### config.mk
export PLATFORM = asap7
export DESIGN_NAME = fetch_decode_stage
export DESIGN_NICKNAME = d
export VERILOG_FILES = /design/src/rtl/fetch_decode_stage.sv
export SDC_FILE = /design/constraint.sdc
export NUM_CORES = 1
export LEC_CHECK = 0
export BUFFER_PORTS_ARGS = -buffer_cell BUFx3_ASAP7_75t_R
export CORE_MARGIN = 2
export CORE_UTILIZATION = 52
export CORNER = WC
export DETAILED_ROUTE_END_ITERATION = 8
export PLACE_DENSITY = 0.82
export SLEW_MARGIN = 25
export SYNTH_ARGS = -nofsm -noshare
export SYNTH_HDL_FRONTEND = slang
export SYNTH_SLANG_ARGS = --single-unit
### constraint.sdc
# times in ps, capacitances in fF
create_clock -name clk -period 650 [get_ports clk]
set_clock_uncertainty 5 [all_clocks]
set_input_delay 130 -clock clk [delete_from_list [all_inputs] [get_ports clk]]
set_output_delay 130 -clock clk [all_outputs]
set_load 2 [all_outputs]
### src/rtl/fetch_decode_stage.sv
// fetch_decode_stage
//   Instruction fetch plus the IF/ID pipeline register of the single-issue
//   datapath. It owns the program counter and runs a request/ready handshake
//   with instruction memory. Each accepted word is latched with its PC and
//   split into opcode, register and 21-bit immediate fields. id_imm21 feeds
//   the A input of the downstream sign_extend block.
//
// Parameters
//   RESET_PC  PC loaded on reset (bits [1:0] must be zero)
//   PC_STEP   sequential PC increment in bytes
//
// Ports
//   clk, rst_n                 clock, synchronous active-low reset
//   imem_req/imem_addr         fetch request and address (address = pc register)
//   imem_rdata/imem_ready      instruction word, accepted together with the request
//   stall, flush               decode back-pressure, ID invalidate
//   branch_taken/branch_target PC redirect
//   id_valid, id_pc, id_instr  IF/ID register contents
//   id_opcode, id_rd, id_rs,
//   id_rt, id_imm21            instruction fields, pure wiring from id_instr
module fetch_decode_stage #(
  parameter logic [31:0] RESET_PC = 32'h0000_0000,
  parameter logic [31:0] PC_STEP  = 32'd4
) (
  input  logic        clk,
  input  logic        rst_n,
  output logic        imem_req,
  output logic [31:0] imem_addr,
  input  logic [31:0] imem_rdata,
  input  logic        imem_ready,
  input  logic        stall,
  input  logic        flush,
  input  logic        branch_taken,
  input  logic [31:0] branch_target,
  output logic        id_valid,
  output logic [31:0] id_pc,
  output logic [31:0] id_instr,
  output logic [5:0]  id_opcode,
  output logic [4:0]  id_rd,
  output logic [4:0]  id_rs,
  output logic [4:0]  id_rt,
  output logic [20:0] id_imm21
);

  typedef enum logic [1:0] {
    S_IDLE     = 2'd0,
    S_FETCH    = 2'd1,
    S_REDIRECT = 2'd2
  } state_t;

  state_t      state_q, state_d;
  logic [31:0] pc_q, pc_d;
  logic        id_valid_q, id_valid_d;
  logic [31:0] id_pc_q, id_pc_d;
  logic [31:0] id_instr_q, id_instr_d;

  logic        accept;
  logic [31:0] target_aligned;

  // Masking (rather than slicing) keeps every target bit in use.
  assign target_aligned = branch_target & ~32'h3;

  // A held, live ID instruction blocks new requests; an empty ID register
  // may still be refilled while decode reports stall.
  assign imem_req = (state_q == S_FETCH) && !(stall && id_valid_q);
  assign accept   = imem_req && imem_ready;

  always_comb begin
    state_d    = state_q;
    pc_d       = pc_q;
    id_valid_d = id_valid_q;
    id_pc_d    = id_pc_q;
    id_instr_d = id_instr_q;

    case (state_q)
      S_IDLE: begin
        state_d = S_FETCH;
        if (flush) id_valid_d = 1'b0;
      end

      S_FETCH, S_REDIRECT: begin
        if (branch_taken) begin
          // Redirect wins over stall, flush and any word fetched this cycle.
          pc_d       = target_aligned;
          id_valid_d = 1'b0;
          state_d    = S_REDIRECT;
        end else if (state_q == S_REDIRECT) begin
          state_d = S_FETCH;
          if (flush) id_valid_d = 1'b0;
        end else if (flush) begin
          // Drop any word accepted now; pc stays so it is fetched again.
          id_valid_d = 1'b0;
        end else if (accept) begin
          id_instr_d = imem_rdata;
          id_pc_d    = pc_q;
          id_valid_d = 1'b1;
          pc_d       = pc_q + PC_STEP;
        end else if (!stall) begin
          id_valid_d = 1'b0;
        end
      end

      default: begin
        state_d    = S_IDLE;
        id_valid_d = 1'b0;
      end
    endcase
  end

  always_ff @(posedge clk) begin
    if (!rst_n) begin
      state_q    <= S_IDLE;
      pc_q       <= RESET_PC;
      id_valid_q <= 1'b0;
      id_pc_q    <= 32'h0;
      id_instr_q <= 32'h0;
    end else begin
      state_q    <= state_d;
      pc_q       <= pc_d;
      id_valid_q <= id_valid_d;
      id_pc_q    <= id_pc_d;
      id_instr_q <= id_instr_d;
    end
  end

  assign imem_addr = pc_q;
  assign id_valid  = id_valid_q;
  assign id_pc     = id_pc_q;
  assign id_instr  = id_instr_q;
  assign id_opcode = id_instr_q[31:26];
  assign id_rd     = id_instr_q[25:21];
  assign id_rs     = id_instr_q[20:16];
  assign id_rt     = id_instr_q[15:11];
  assign id_imm21  = id_instr_q[20:0];

endmodule

# [Word level (Yosys, flattened, before mapping)]
# Index checks and enable logic that the tools add are counted.
[word_totals] regBits=99 latchBits=0 mem_bits_rw=0 rom_bits=0 inputBits=70 mem_count=0
[op_classes] add_sub_neg=1 n_mul=0 div_mod_pow=0 magnitude_cmp=0 eq_ne=6 shift=0 muxes=14 n_bitwise=3 n_reduce_logical=9
[op_table] operator="$mux 32" count=4
[op_table] operator="$add 32x3->32 const B" count=1
[op_table] operator="$mux 1" count=6
[op_table] operator="$ne 6x6->1 const B" count=1
[op_table] operator="$reduce_and 5->1" count=1
[op_table] operator="$mux 2" count=2
[op_table] operator="$pmux 2 s2" count=1
[op_table] operator="$reduce_and 4->1" count=1
[op_table] operator="$logic_and 1x1->1" count=3
[op_table] operator="$ne 3x3->1 const B" count=1
[op_table] operator="$not 1->1" count=3
[op_table] operator="$eq 2x1->1 const B" count=1
[op_table] operator="$eq 2x2->1 const B" count=1
[op_table] operator="$logic_not 2->1" count=1
[op_table] operator="$ne 2x1->1 const B" count=1
[op_table] operator="$ne 2x2->1 const B" count=1
[op_table] operator="$pmux 1 s2" count=1
[op_table] operator="$reduce_bool 2->1" count=1
[op_table] operator="$reduce_or 2->1" count=1
[op_table] operator="$logic_not 1->1" count=1

# [Longest topological paths before layout]
# Gate-level depths: netlist (run 1).
[depth] depth_word=9 ltp_mapped=9 depth_no_buf=6

# [Least setup slack after synthesis (run 1)]
# No wires, ideal clock.
[synth_path] kind="reg-to-reg" start="register pc_q[4], in the netlist imem_addr[4]" end="register pc_q[31], in the netlist imem_addr[31]" setup_ps=8.2 arrival_ps=474.2 required_time_ps=636.8 setup_slack_ps=162.6 path_stages_with_launch=8 synth_period_minus_slack_ps=487.4 cell_sequence="DFFHQNx1 -> OR5x1 -> OR4x1 -> BUFx3 -> OR2x2 -> OR5x1 -> OA211x2 -> BUFx3"
[synth_between] elab_chain_cells=5
[synth_rtl] item="from (decl)" line="52" text="logic [31:0] pc_q, pc_d;"
[synth_rtl] item="from (signal assigned)" line="119" text="pc_q <= pc_d;"
[synth_rtl] item="$add 32x3->32" line="97" text="pc_d = pc_q + PC_STEP;"
[synth_rtl] item="$mux 32" line="93" text="end else if (accept) begin"
[synth_rtl] item="$mux 32" line="90" text="end else if (flush) begin"
[synth_rtl] item="$mux 32" line="87" text="end else if (state_q == S_REDIRECT) begin"
[synth_rtl] item="$mux 32" line="82" text="if (branch_taken) begin"
# No other way between the ends. The select of a mux whose other input is x is not followed.
# A chain may end at the register's enable or synchronous reset.

# [Final worst setup path (run 1)]
[layout_path] start="register pc_q[4], in the netlist imem_addr[4]" end="register pc_q[21], in the netlist imem_addr[21]"
# Same word-level chain as after synthesis.

==> results of run 1 <==
## cell type report
cell class              instances  area (um2)
clock buffers                  13       1.706
clock inverters                 3      0.2479
fillers                       773       58.07
inverters                     103       4.534
multi-input cells             331       34.82
flip-flops and latches         95       27.70
well taps                      90       2.624
tie cells                       4      0.1750
repair buffers                215       19.06
## cells in the final DEF, fill, tap and decap left out, types with 3 or more instances in the layout
master	netlist	layout
BUFx3	3	205
AND4x1	3	3
OR2x2	39	39
BUFx4	0	9
AO32x1	6	6
OR4x1	25	25
OAI21x1	11	11
INVx1	102	101
AOI221x1	3	3
OR3x1	17	17
BUFx4f	0	3
AND3x1	6	6
NOR2x1	6	6
AO22x1	4	4
BUFx6f	0	3
OR5x1	7	7
AOI21x1	12	12
BUFx2	159	5
DFFHQNx1	95	95
AOI211x1	4	4
AND2x2	10	10
OA21x2	21	21
OA211x2	72	72
OA31x2	5	5
AO21x1	29	29
TIELOx1	1	4
NAND2x1	45	45
## routing by layer
layer	GRT usage	vias up	wire, um
M2	0.1890	3118	721
M5	0.04461	0	158
M7	0	-	0
M4	0.03669	120	239
M1	-	2324	-
M6	0	0	0
M3	0.1499	452	820
## stage by stage
stage / hold WS, ps / util / instances / total power, mW / setup WS (ps)
floorplan: 80.35 / - / 695 / 0.1882 / 162.6
global placement: 85.64 / 0.5946 / 836 / 0.2031 / 138.1
detailed placement: 83.93 / 0.5946 / 836 / 0.2038 / 138.0
CTS: 59.79 / 0.6077 / 852 / 0.2852 / 152.1
global route: 56.89 / 0.6101 / 854 / 0.2924 / 134.8
finish: 62.49 / 0.6101 / 854 / 0.2843 / 146.0
## worst paths after layout
path                           from             to  cells after the start
setup / recovery       imem_addr[4]  imem_addr[21]                      6
hold / removal    branch_target[18]  imem_addr[18]                      3
setup reg to reg       imem_addr[4]  imem_addr[21]                      6
hold reg to reg            id_pc[2]       id_pc[2]                      1
## logic make-up after synthesis
kind of cell,after synthesis,share of synthesized area
buffers and inverters,265,0.2074
AO/OA/AOI/OAI,171,0.2542
AND/OR/NAND/NOR,159,0.1849
flip-flops,95,0.3509
XOR/XNOR,1,0.002032
other,1,0.0005541
## critical path, stage by stage (launching register included)
cell,delay (ps)
DFFHQNx1,111
OR5x1,95
BUFx2,63
OR4x1,83
OR3x1,56
AO21x1,36
AOI221x1,25
## registers in the layout, indices dropped and copies added (netlist names)
register and cells:
id_instr 32, id_pc 30, id_valid 1, imem_addr 30, state_q 2
## where the power goes
part | total (mW) | internal (mW) | switching [mW]
sequential | 0.148 | 0.142 | 0.00566
clock | 0.0861 | 0.0399 | 0.0461
combinational | 0.0501 | 0.0255 | 0.0235
==> flow_metrics.py, run 1 <==
metrics = {
    "clock_tree": {
        "clock_latency_ps": 97,
        "cts_resized": 0,
        "cts_setup_buffers": 0,
        "cts.sinks": 95,
        "clockBufferDepth": 2,
        "clkTransAtPathRegs_ps": 42,
        "cts_tree": "built",
        "hold_buffers": 0,
        "cts_root_buf": "BUFx4",
        "cts_buffers": 9,
        "cts_htree_levels": 3,
    },
    "logic_synthesis": {
        "netlist_area_um2": 78.94,
        "postSynth.asyncResetShare": 0,
        "synth_top_cell_by_area": "DFFHQNx1",
        "ys_seq_area_frac": 0.3509,
        "yosys-top-cells-area": "DFFHQNx1 (35%), BUFx2 (15%), OA211x2 (11%)",
        "synthFlopType": "DFFHQNx1",
        "synth_top_area_frac": 0.3509,
        "yosysMostFrequentCell": "BUFx2",
        "ys_seq_elements": 95,
        "syn_inst": 692,
        "synth_commonest_cells": "BUFx2 (159), INVx1 (102), DFFHQNx1 (95)",
        "synth_cell_types": 30,
        "synth.avg_cell_area_um2": 0.1141,
        "yosys_warnings": 1,
    },
    "cells_and_area": {
        "antennaDiodeCount": 0,
        "drive_above_1_share": 0.5013,
        "syn_to_final_growth_pct": 15.11,
        "final_cell_area_um2": 90.86,
        "nets": 829,
    },
    "placement": {
        "place_hpwl_um": 1482,
        "dpl-instance-area_um2": 88.56,
        "place.gp.congestion": 0.5787,
        "port_buffers": 203,
    },
    "pwr": {
        "p_per_area_nw_per_um2": 3129,
        "leakagePower_nw": 1403,
        "ir_drop_uv": 1075,
    },
    "detailed_routing": {
        "num_vias": 6014,
        "antenna_left": 0,
        "via_per_inst": 7.042,
        "drc": 0,
        "drt-total-wl_um": 1939,
        "drt_iter0_markers": 197,
        "dr.pass1.iters": 4,
        "avgRoutedWirePerCell_um": 2.270,
    },
    "setup_path": {
        "endpoint_kind": "flip-flop",
        "cp_max_fo": 11,
        "start_kind": "flip-flop",
        "arrival_ps": 569,
        "regToRegSetupSlack_ps": 146,
        "worstPathRequired_ps": 715,
        "path_class": "reg -> reg",
    },
    "die": {
        "die_h_um": 16.32,
        "ios": 210,
        "dieWidth_um": 16.32,
        "start_util": 0.5300,
        "row_count": 45,
        "fp.coreArea_um2": 148.9,
        "dieArea_um2": 266.3,
    },
    "timing": {
        "worst_pin_slew_ps": 238.2,
        "min_period_over_period": 0.7753,
        "min_period_ps": 504.0,
        "drv_slew": 0,
        "setup_viol": 0,
        "rsz0062_at_grt": "no",
        "fmax_ghz": 1.984,
        "relSlewSlack": 0.2556,
        "hold_viol": 0,
        "finalSetupTns_ps": 0,
    },
    "run_status": {
        "outcome": "complete, no violations",
    },
    "grt": {
        "grt_pass1_wl_um": 2928,
        "overflow": 0,
        "groute.usage.overall": 0.08519,
        "grt_pass1_vias": 5519,
        "grt_max_degree": 85,
    },
    "hold_path": {
        "hold_class": "in -> reg",
    },
    "run": {
        "maxCapViolations": 0,
    },
}
Power figures use the tool's default switching activity.
==> run 2, diff against run 1 <==
--- a/config.mk
+++ b/config.mk
@@ -5,12 +5,13 @@
 export SDC_FILE = /design/constraint.sdc
 export NUM_CORES = 1
 export LEC_CHECK = 0
+export ABC_AREA = 1
 export BUFFER_PORTS_ARGS = -buffer_cell BUFx3_ASAP7_75t_R
 export CORE_MARGIN = 2
-export CORE_UTILIZATION = 52
+export CORE_UTILIZATION = 48
 export CORNER = WC
 export DETAILED_ROUTE_END_ITERATION = 8
-export PLACE_DENSITY = 0.82
+export PLACE_DENSITY = 0.79
 export SLEW_MARGIN = 25
 export SYNTH_ARGS = -nofsm -noshare
 export SYNTH_HDL_FRONTEND = slang
==> constraint.sdc (replaced) <==
# times in ps, capacitances in fF
create_clock -name clk -period 420 [get_ports clk]
set_clock_uncertainty 5 [all_clocks]
set_input_delay 84 -clock clk [delete_from_list [all_inputs] [get_ports clk]]
set_output_delay 84 -clock clk [all_outputs]
set_load 2 [all_outputs]
==> run 2 against run 1 <==
Net effect:
- power grew 68%
- maximum frequency grew 24%
- cell count grew 16%
- register-to-register slack lost 130 ps
- sequential power grew 51%
==> flow_metrics.py, run 2 <==
metrics = {
    "logic_synthesis": {
        "ys_seq_elements": 95,
        "synth_commonest_cells": "OA21x2 (129), INVx1 (120), DFFHQNx1 (95)",
        "synthFlopType": "DFFHQNx1",
        "yosys_warnings": 1,
        "synth.avg_cell_area_um2": 0.1148,
        "ys_seq_area_frac": 0.3352,
        "synth_top_area_frac": 0.3352,
        "yosysMostFrequentCell": "OA21x2",
        "postSynth.asyncResetShare": 0,
        "syn_inst": 720,
        "synth_top_cell_by_area": "DFFHQNx1",
        "yosys-top-cells-area": "DFFHQNx1 (34%), OA21x2 (16%), NAND2x1 (7.3%)",
        "synth_cell_types": 32,
        "netlist_area_um2": 82.65,
    },
    "detailed_routing": {
        "num_vias": 6381,
        "drc": 0,
        "dr.pass1.iters": 3,
        "via_per_inst": 6.445,
        "drt-total-wl_um": 2083,
        "antenna_left": 0,
        "avgRoutedWirePerCell_um": 2.104,
        "drt_iter0_markers": 100,
    },
    "cells_and_area": {
        "nets": 959,
        "syn_to_final_growth_pct": 24.91,
        "most-common-layout-cells": "BUFx3 (207), OA21x2 (129), INVx1 (119)",
        "multi_input_area_um2": 43.00,
        "final_common_cell": "BUFx3",
        "final_cell_area_um2": 103.2,
        "largest_reg_flops": 32,
        "antennaDiodeCount": 0,
        "drive_above_1_share": 0.4832,
        "regArea_um2": 27.70,
        "finish.utilization": 0.6096,
        "fillers": 970,
    },
    "grt": {
        "overflow": 0,
        "grt_use_m2": 0.1901,
        "grt_max_degree": 50,
        "globalRoutem3Util": 0.1592,
        "grt_pass1_vias": 5857,
        "grtUsagem4": 0.03901,
        "groute.usage.overall": 0.08520,
        "grt.busiest_layer": "M2",
        "grt_pass1_wl_um": 3229,
    },
    "die": {
        "dieArea_um2": 293.2,
        "row_count": 48,
        "fp.coreArea_um2": 169.4,
        "ios": 210,
        "start_util": 0.4880,
        "die_h_um": 17.12,
        "dieWidth_um": 17.12,
    },
    "clock_tree": {
        "cts_tree": "built",
        "clockBufferDepth": 2,
        "hold_buffers": 0,
        "cts_root_buf": "BUFx4",
        "clock_latency_ps": 98,
        "cts.sinks": 95,
        "clkTransAtPathRegs_ps": 45,
        "cts_htree_levels": 3,
        "cts_buffers": 9,
    },
    "setup_path": {
        "worstPathRequired_ps": 490,
        "start_kind": "flip-flop",
        "arrival_ps": 475,
        "cp_max_fo": 5,
        "worst-path-buf-inv": 1,
        "path_cells": "NOR2x1 > NAND2x1 > NOR2x1 > AND2x2 > NAND2x1 > INVx1 > OAI21x1 > NAND2x1 > AOI21x1",
        "path_common_cell": "NAND2x1",
        "r2r.worst_path.cells": 9,
        "crit_family": "simple AND/OR/NAND/NOR gates",
        "path_class": "reg -> reg",
        "regToRegSetupSlack_ps": 14,
        "rr_endpoint": "imem_addr[23]",
        "slowest_delay_ps": 112,
        "critPathSlowestCell": "DFFHQNx1",
        "endpoint_kind": "flip-flop",
        "reg2reg_from": "imem_addr[8]",
    },
    "timing": {
        "min_period_over_period": 0.9662,
        "min_period_ps": 405.8,
        "rsz0062_at_grt": "yes",
        "hold_viol": 0,
        "finalSetupTns_ps": 0,
        "relSlewSlack": 0.4272,
        "drv_slew": 0,
        "worst_pin_slew_ps": 183.3,
        "setup_viol": 0,
        "hold_ws_ps": 27.55,
        "fmax_ghz": 2.464,
    },
    "pwr": {
        "ir_drop_uv": 1753,
        "leakagePower_nw": 1568,
        "p_per_area_nw_per_um2": 4613,
        "finalPower_mw": 0.4763,
    },
    "run_status": {
        "outcome": "complete, no violations",
    },
    "placement": {
        "dpl-instance-area_um2": 99.76,
        "place.gp.congestion": 0.5768,
        "place_hpwl_um": 1713,
        "port_buffers": 203,
    },
    "hold_path": {
        "hold_class": "in -> reg",
        "min_to": "imem_addr[9]",
        "min_delay_path_depth": 3,
        "min-delay-start": "rst_n",
    },
    "run": {
        "maxCapViolations": 0,
    },
}
[run 2: layout make-up]
cell class	instances	area share
Clock buffer	13	0.02048
Inverter	125	0.05494
Multi-Input combinational cell	417	0.4165
Tap cell	96	0.02711
Clock inverter	3	0.004802
Sequential cell	95	0.2683
Timing Repair Buffer	237	0.2062
Tie cell	4	0.001695
[run 2: per-layer routing]
metal  vias up  wire (um)
M2        3318        819
M4         111        233
M7           -          0
M5           0         98
M3         393        931
M6           0          0
M1        2559          -
[run 2: where the power goes]
part | total (mW) | internal (mW) | switching (mW)
registers | 0.224 | 0.219 | 0.00501
clock network | 0.159 | 0.0823 | 0.0764
logic | 0.0937 | 0.0451 | 0.0473
total | 0.476 | 0.346 | 0.129
[run 2: cell families after synthesis]
logic type,Yosys count,share of synthesized area
buf+inv,207,0.1455
other cells,1,0.0005292
flops,95,0.3352
xor+xnor,1,0.001940
simple gates,183,0.2064
compound gates,233,0.3105
[run 2: what timing repair did]
action                                  CTS  global route
setup buffers                             1             4
pin swaps                                 1             1
resized for setup                         0             8
endpoints found under the setup margin    1            40
[run 2: worst register-to-register path: stages, from the launching register on]
cell	delay (ps)
DFFHQNx1	112
NOR2x1	44
NAND2x1	30
NOR2x1	28
AND2x2	45
NAND2x1	33
INVx1	23
OAI21x1	23
NAND2x1	21
AOI21x1	19
[run 2: worst max-delay path by stage]
stage | start | endpoint | slack, ps | depth (start not counted)
6_report | imem_addr[8] | imem_addr[23] | 14 | 9
2_1_floorplan | state_q[0] | imem_addr[2] | 2 | 10
4_1_cts | state_q[0] | id_instr[30] | 5 | 10
3_3_place_gp | imem_addr[4] | imem_addr[27] | 12 | 9
3_5_place_dp | imem_addr[4] | imem_addr[27] | 9 | 9
5_1_grt | state_q[1] | imem_addr[12] | -3 | 9
[run 2: metrics by stage]
step / setup WS (ps) / instances
CTS: 5.457 / 986
global route: -2.652 / 990
global placement: 12.41 / 969
detailed placement: 8.660 / 969
finish: 14.20 / 990
floorplan: 2.499 / 723
